==> src/rtl/alu_board_pkg.sv <==
// Shared definitions for the ALU result-buffer slice: FSM state encoding and size defaults.
// Latency: n/a (types and constants only).
// Backpressure: n/a.
package alu_board_pkg;

    localparam int WIDTH_DEF = 4;
    localparam int DEPTH_DEF = 8;

    typedef enum logic [1:0] {
        IDLE = 2'd0,
        DUMP = 2'd1,
        DONE = 2'd2
    } state_t;

endpackage

==> src/rtl/res_ram.sv <==
// Result storage: one write port, one registered read port, whole array cleared by reset.
// Latency: read data appears one cycle after re; write visible to reads on the following cycle.
// Backpressure: none; rdata holds its value whenever re is low.
//
// Ports: clk, reset (async active-low), we/waddr/wdata (write port),
//        re/raddr (read request), rdata (registered read data).
module res_ram #(
    parameter int EW    = 4,
    parameter int DEPTH = 8
) (
    input  logic                     clk,
    input  logic                     reset,
    input  logic                     we,
    input  logic [$clog2(DEPTH)-1:0] waddr,
    input  logic [EW-1:0]            wdata,
    input  logic                     re,
    input  logic [$clog2(DEPTH)-1:0] raddr,
    output logic [EW-1:0]            rdata
);

    logic [EW-1:0] mem [DEPTH];

    always_ff @(posedge clk or negedge reset) begin
        if (!reset) begin
            for (int i = 0; i < DEPTH; i++) begin
                mem[i] <= '0;
            end
            rdata <= '0;
        end else begin
            if (we) begin
                mem[waddr] <= wdata;
            end
            if (re) begin
                rdata <= mem[raddr];
            end
        end
    end

endmodule

==> src/rtl/res_writer.sv <==
// ALU result writer: stores {C4,F} by auto pointer or direct address, and dumps all stored entries.
// Latency: entry k is on data/cout (valid=1) k+1 cycles after dump is sampled; done follows the last entry.
// Backpressure: none; stores beyond DEPTH are dropped and flagged on sticky ovf.
//
// Ports: clk, reset (async active-low); F, C4, v[3] (store strobe), A/adr (direct write select/address),
//        dump, clear (IDLE only); data, cout, valid (readback); busy, full, ovf, done (status).
// Build option: define CARRY_STORE_EN to keep C4 per entry and return it on cout; otherwise cout=0.
module res_writer
    import alu_board_pkg::*;
#(
    parameter int WIDTH = WIDTH_DEF,
    parameter int DEPTH = DEPTH_DEF
) (
    input  logic                     clk,
    input  logic                     reset,
    input  logic [WIDTH-1:0]         F,
    input  logic                     C4,
    input  logic [3:0]               v,
    input  logic                     A,
    input  logic [$clog2(DEPTH)-1:0] adr,
    input  logic                     dump,
    input  logic                     clear,
    output logic [WIDTH-1:0]         data,
    output logic                     cout,
    output logic                     valid,
    output logic                     busy,
    output logic                     full,
    output logic                     ovf,
    output logic                     done
);

    localparam int AW = $clog2(DEPTH);
    localparam int CW = AW + 1;
`ifdef CARRY_STORE_EN
    localparam int EW = WIDTH + 1;
`else
    localparam int EW = WIDTH;
`endif

    state_t         state, state_nxt;
    logic [AW-1:0]  wptr, rptr, waddr;
    logic [CW-1:0]  count;
    logic [EW-1:0]  wdata, rdata;
    logic           we, re, do_push, do_ovf, do_clear, start, last;

`ifdef CARRY_STORE_EN
    logic [2:0] unused_strobes;
    assign unused_strobes = v[2:0];
    assign wdata          = {C4, F};
    assign cout           = rdata[WIDTH];
`else
    logic [3:0] unused_inputs;
    assign unused_inputs = {v[2:0], C4};
    assign wdata         = F;
    assign cout          = 1'b0;
`endif

    assign data = rdata[WIDTH-1:0];
    assign full = (count == CW'(DEPTH));
    assign busy = (state == DUMP);
    // Last entry is the one at index count-1; rptr is widened to compare against count.
    assign last = ({1'b0, rptr} == (count - CW'(1)));

    always_ff @(posedge clk or negedge reset) begin
        if (!reset) begin
            state <= IDLE;
        end else begin
            state <= state_nxt;
        end
    end

    always_comb begin
        state_nxt = state;
        we        = 1'b0;
        waddr     = wptr;
        re        = 1'b0;
        do_push   = 1'b0;
        do_ovf    = 1'b0;
        do_clear  = 1'b0;
        start     = 1'b0;
        case (state)
            IDLE: begin
                if (clear) begin
                    do_clear = 1'b1;
                end else if (v[3]) begin
                    // A store always beats a simultaneous dump request.
                    if (A) begin
                        we    = 1'b1;
                        waddr = adr;
                    end else if (!full) begin
                        we      = 1'b1;
                        do_push = 1'b1;
                    end else begin
                        do_ovf = 1'b1;
                    end
                end else if (dump) begin
                    start     = 1'b1;
                    state_nxt = (count == '0) ? DONE : DUMP;
                end
            end
            DUMP: begin
                re = 1'b1;
                if (last) begin
                    state_nxt = DONE;
                end
            end
            DONE: begin
                state_nxt = IDLE;
            end
            default: begin
                state_nxt = IDLE;
            end
        endcase
    end

    always_ff @(posedge clk or negedge reset) begin
        if (!reset) begin
            wptr  <= '0;
            rptr  <= '0;
            count <= '0;
            ovf   <= 1'b0;
            valid <= 1'b0;
            done  <= 1'b0;
        end else begin
            if (do_clear) begin
                wptr  <= '0;
                count <= '0;
                ovf   <= 1'b0;
            end else if (do_push) begin
                wptr  <= wptr + AW'(1);
                count <= count + CW'(1);
            end else if (do_ovf) begin
                ovf <= 1'b1;
            end
            if (start) begin
                rptr <= '0;
            end else if (re) begin
                rptr <= rptr + AW'(1);
            end
            valid <= re;
            // done is a registered copy of DONE so it lands in the cycle after the last valid entry.
            done  <= (state == DONE);
        end
    end

    res_ram #(
        .EW    (EW),
        .DEPTH (DEPTH)
    ) u_ram (
        .clk   (clk),
        .reset (reset),
        .we    (we),
        .waddr (waddr),
        .wdata (wdata),
        .re    (re),
        .raddr (rptr),
        .rdata (rdata)
    );

endmodule

==> config.mk <==
export PLATFORM = asap7
export DESIGN_NAME = res_writer
export DESIGN_NICKNAME = d
export VERILOG_FILES = /design/src/rtl/alu_board_pkg.sv /design/src/rtl/res_ram.sv /design/src/rtl/res_writer.sv
export SDC_FILE = /design/constraint.sdc
export NUM_CORES = 1
export LEC_CHECK = 0
export BUFFER_PORTS_ARGS = -buffer_cell BUFx4_ASAP7_75t_R
export CAP_MARGIN = 0
export CORE_ASPECT_RATIO = 0.9
export CORE_MARGIN = 0.75
export CORE_UTILIZATION = 54
export CORNER = TC
export CTS_CLUSTER_SIZE = 12
export DETAILED_ROUTE_END_ITERATION = 8
export PLACE_DENSITY = 0.75
export SLEW_MARGIN = 20
export SYNTH_ARGS = -nofsm -noshare
export SYNTH_HDL_FRONTEND = slang
export SYNTH_SLANG_ARGS = --single-unit
==> constraint.sdc <==
# times in ps, capacitances in fF
create_clock -name clk -period 415 [get_ports clk]
set_clock_uncertainty 10 [all_clocks]
set_input_delay 0 -clock clk [delete_from_list [all_inputs] [get_ports clk]]
set_output_delay 0 -clock clk [all_outputs]
set_load 1 [all_outputs]
======== Word-level counts from Yosys, hierarchy flattened ========
Index checks and enable logic that the tools add are counted.
storage, ports and cells
  output and inout port bits .............. 10
  word-level logic and storage cells ...... 88
  register bits ........................... 51
  input port bits ......................... 17
cells by class
  eq/ne operators ......................... 9
  add/subtract/negate cells ............... 4
  multiplexer cells ....................... 46
  bitwise operators ....................... 2
  $lt $le $gt $ge ......................... 3
  reduce and logical (&&, ||, !) cells .... 8
operators by type and width
  operator                                                                      number
  32-bit bitwise mux                                                            1
  1-bit 2-to-1 mux                                                              24
  3-bit 2-to-1 mux                                                              8
  4-bit 2-to-1 mux                                                              5
  4-bit binary-select mux with 3-bit select                                     1
  4-bit demux with 3-bit select                                                 1
  2-bit 2-to-1 mux                                                              5
  4-bit >= comparator, second input constant                                    2
  3-bit NOT with 4-bit output                                                   2
  3-bit by 1-bit adder with 3-bit output, second input constant                 2
  2-bit inequality test, second input constant                                  3
  2-bit nonzero test                                                            3
  4-bit by 1-bit adder with 4-bit output, second input constant                 1
  3-bit by 4-bit == test with 1-bit output                                      1
  4-bit == test, second input constant                                          1
  4-bit logical NOT                                                             1
  4-bit by 1-bit less-than comparator with 1-bit output, second input constant  1
  2-bit by 1-bit inequality test with 1-bit output, second input constant       2
  2-bit one-hot mux with 2 select lines                                         1
  4-bit AND reduction                                                           1
  4-bit by 1-bit subtractor with 4-bit output, second input constant            1
  2-bit by 1-bit == test with 1-bit output, second input constant               1
  2-bit == test, second input constant                                          1
  2-bit logical NOT                                                             1
  2 further kinds                                                               2

======== Logic depth before layout (Yosys ltp) ========
  depth after elaboration ................. 10
  mapped depth ............................ 8
  depth with buffers taken out ............ 5

======== Cells and area by module ========
From an unflattened synthesis, not the netlist that was laid out.
unflattened totals
  cell total of the unflattened synthesis .. 282
  area total of the unflattened synthesis .. 40.999 um2
by module, submodules not included
  module      area an instance (um2)  instances  cells an instance  sequential area each (um2)
  res_ram     27.804                  1          182                13.647
  res_writer  13.195                  1          100                5.686

======== Least setup slack after synthesis ========
OpenSTA, ideal clock, no wires.
  kind .................................... reg-to-reg
  from .................................... register count[1]
  to ...................................... register u_ram.mem[10] (netlist bit)
  buffers on the path ..................... 1
  arrival time ............................ 234.1 ps
  library setup time ...................... 18.8 ps
  required time ........................... 386.2 ps
  clock period less this slack ............ 262.9 ps
  stages on the path, launching flop included .. 7
  setup slack ............................. 152.1 ps
  cell sequence ........................... DFFASRHQNx1 AND3x4 AO21x1 AO221x1 BUFx6f NAND2x1 OA21x2
between the ends
  cells in the longest elaborated chain, start to end .. 6
RTL lines
  element                         line               RTL
  start: declaration              res_writer.sv:42   logic [CW-1:0] count;
  start signal: assignment        res_writer.sv:131  count <= count + CW'(1);
  4-bit == test                   res_writer.sv:59   assign full = (count == CW'(DEPTH));
  1-bit 2-to-1 mux                res_writer.sv:90   end else if (!full) begin
  1-bit 2-to-1 mux                res_writer.sv:87   if (A) begin
  1-bit 2-to-1 mux                res_writer.sv:85   end else if (v[3]) begin
  1-bit 2-to-1 mux                res_writer.sv:83   if (clear) begin
  1-bit 2-to-1 mux                res_writer.sv:81   case (state)
  end signal: indexed assignment  res_ram.sv:31      mem[waddr] <= wdata;
  end: declaration                res_ram.sv:21      logic [EW-1:0] mem [DEPTH];
No other way between the ends.
A chain may end at the register's enable or synchronous reset.

======== Worst setup path in the final report ========
  from .................................... register rptr[1]
  to ...................................... register u_ram.rdata[1]
between the ends
  cells in the longest elaborated chain, start to end .. 4
RTL lines
  element                                              line               RTL
  start: declaration                                   res_writer.sv:41   logic [AW-1:0] wptr, rptr, waddr;
  start signal: assignment                             res_writer.sv:138  rptr <= rptr + AW'(1);
  3-bit NOT with 4-bit output (implied by the code)    res_ram.sv:34      rdata <= mem[raddr];
  4-bit binary-select mux with 3-bit select            res_ram.sv:34
  4-bit 2-to-1 mux (implied by the code) (2 in a row)  res_ram.sv:34
  end signal: assignment                               res_ram.sv:34
  end: declaration                                     res_ram.sv:18      output logic [EW-1:0] rdata
No other way between the ends. The select of a mux whose other input is x is not followed.

==> results_dict.tcl <==
set metrics [dict create \
    status "finished with violations" \
    violations "hold timing" \
    clk_pin_slew_worst_paths_ps 43 \
    first_pass_iters 4 \
    core_area_um2 75.67 \
    cellPowerDensity_mw_per_mm2 12720 \
    fin_crit_ps 306.1 \
    cts_hold_buffers 17 \
    synth_seq_area_share_pct 45.47 \
    p_comb_share_pct 44.8 \
    yosysTopAreaCell "DFFASRHQNx1" \
    crit_path_start_kind "flip-flop" \
    start_util_pct 56.18 \
    syn_to_final_growth_pct 15.23 \
    wl_um 722 \
    cellLeakagePower_nw 35.37 \
    fmax_ghz 3.267 \
    worst_slew_pin_slew_ps 233.2 \
    avgRoutedWirePerCell_um 1.641 \
    setup_ws_ps 108.9 \
    dieArea_um2 107.6 \
    endpoint_kind "flip-flop" \
    critical_path_peak_fanout 15 \
    finalSetupTns_ps 0 \
    grt_pass1_vias 2562 \
    fin_area_um2 48.99 \
    finalSetupViolCount 0 \
    slew_viol_final 0 \
    htreeDepth 2 \
    required_ps 462 \
    cp_data_arrival_time_ps 353 \
    cts_resized 0 \
    rsz0062_at_grt "no" \
    portBuffers 21 \
    antenna_cells 0 \
    drc 0 \
    cts_sinks 51 \
    vias 2892 \
    cap_viol_max_count 0 \
    gr-total-overflow 0 \
    grt_pass1_wl_mm 1.203 \
    drtIter0Drc 99 \
    layout_common_cells "53 x NAND2x1, 51 x DFFASRHQNx1, 51 x TIEHIx1" \
    synth.avg_cell_area_um2 0.1427 \
    clockPowerShare_pct 12.0 \
    cts_setup_buffers 0 \
    peakVddDrop_uv 4299 \
    synth_top_area_share_pct 45.47 \
    dp_hpwl_um 509 \
    post_dp_cell_area_um2 46.79 \
    postRouteAntennaNets 0 \
    p_int_uw 402.0 \
    die_x_um 10.85 \
    ys_ff_latch 51 \
    pin_count 27 \
    dp_slack_ps 113.6 \
    clock_latency_ps 57 \
    die_h_um 9.918 \
    synth_cell_types 32 \
    clockBufferDepth 2 \
    via_per_inst 6.573 \
    syn_area_um2 42.52 \
    hp-class "input port to async pin" \
    grt_max_degree 52 \
    final_common_cell "NAND2x1" \
    synth.top_cells.by_area "DFFASRHQNx1 45%, NAND2x1 11%, OA21x2 9.1%" \
    cts_made_buffers 5 \
    cts_root_buf "BUFx2" \
    rows 30 \
    gp_congestion 0.5807 \
    maxSlewHeadroom_pct 27.13 \
    power_switching_uw 220.9 \
    period_share_pct 73.77 \
    power_uw 622.9 \
    track_usage_pct 8.459 \
    switching_share_pct 35.46 \
    syn_inst 298 \
    whs_ps -0.2689 \
    nets 397 \
    power.share.sequential_pct 43.2 \
    synth_warnings 1 \
    tritoncts "built" \
    hold_viol 1 \
    critPathKind "flip-flop to flip-flop" \
    drive_above_1_share_pct 32.89 \
    r2r_cells 5 \
]
## synthesized netlist by cell type, drive strengths merged
master,number
TIEHI,1
DFFASRHQN,51
OA211,16
OR2,4
AO221,6
OA21,38
OR3,11
NAND2,53
TIELO,1
AO21,10
XNOR2,6
BUF,17
NOR2,1
AO32,1
AND3,8
AND2,9
AO211,2
OR5,6
AND4,1
NAND3,3
AOI21,3
OAI21,3
OR4,4
INV,43
## flip-flops by register name, summed over array words and instances, names as in the netlist
| signal | flops |
|---|---|
| count | 4 |
| rptr | 3 |
| u_ram.rdata | 4 |
| u_ram.mem | 32 |
| valid | 1 |
| wptr | 3 |
| ovf | 1 |
| done | 1 |
| state | 2 |
## logic make-up (layout without fill, tap and decap cells)
group                     count (synthesis)  after routing  synth area share (%)
AOI/OAI and AO/OA                        79             79                 20.64
xor gates and xnor gates                  6              6                 2.332
buffers and inverters                    60             92                 9.122
DFF                                      51             51                 45.47
other                                     2             52                0.2058
and+or+nand+nor                         100            100                 22.22
## layout make-up
cell class	instances	area, um2
Clock buffer	7	0.7436
Inverter	43	1.925
Fill cell	440	26.68
Timing Repair Buffer	42	3.747
Sequential cell	51	19.33
Tie cell	52	2.274
Tap cell	60	1.750
Multi-Input combinational cell	185	19.22
## stage by stage
| step | std cells | utilization [%] |
|---|---|---|
| CTS | 437 | 64.45 |
| detailed placement | 413 | 61.83 |
| finish | 440 | 64.74 |
| global route | 440 | 64.74 |
| global placement | 413 | 61.83 |
| floorplan | 348 | - |
## worst max-delay path: stages (launching register included)
cell and delay, ps:
DFFASRHQNx1 130, BUFx6f 48, NAND2x1 10, OA211x2 37
OR5x1 47, OA21x2 20
## routing by layer
| metal | GRT usage, % | up-vias | wire (um) |
|---|---|---|---|
| M1 | - | 1100 | - |
| M4 | 2.055 | 19 | 66 |
| M3 | 16.00 | 164 | 351 |
| M7 | 0 | - | 0 |
| M2 | 21.79 | 1609 | 292 |
| M6 | 0 | 0 | 0 |
| M5 | 1.527 | 0 | 11 |
## worst paths after layout
| check | end | slack, ps | from |
|---|---|---|---|
| setup / recovery | u_ram.rdata[1] | 109 | rptr[1] |
| hold / removal | wptr[0] | -0.3 | reset |
| setup reg to reg | u_ram.rdata[1] | 109 | rptr[1] |
| hold reg to reg | u_ram.mem[20] | 58 | u_ram.mem[20] |
| max in group asynchronous | u_ram.mem[12] | 336 | reset |
| min in group clk | u_ram.mem[3] | 3 | F[3] |
## power groups by stage
| stage | combinational (mW) | clock [mW] | sequential, mW |
|---|---|---|---|
| 2_1_floorplan | 0.258 | 0 | 0.255 |
| 3_3_place_gp | 0.271 | 0 | 0.274 |
| 3_5_place_dp | 0.274 | 0 | 0.274 |
| 4_1_cts | 0.277 | 0.0750 | 0.269 |
| 5_1_grt | 0.293 | 0.0790 | 0.274 |
| 6_report | 0.279 | 0.0747 | 0.269 |
Note: power is estimated with default switching activity, not from simulation.
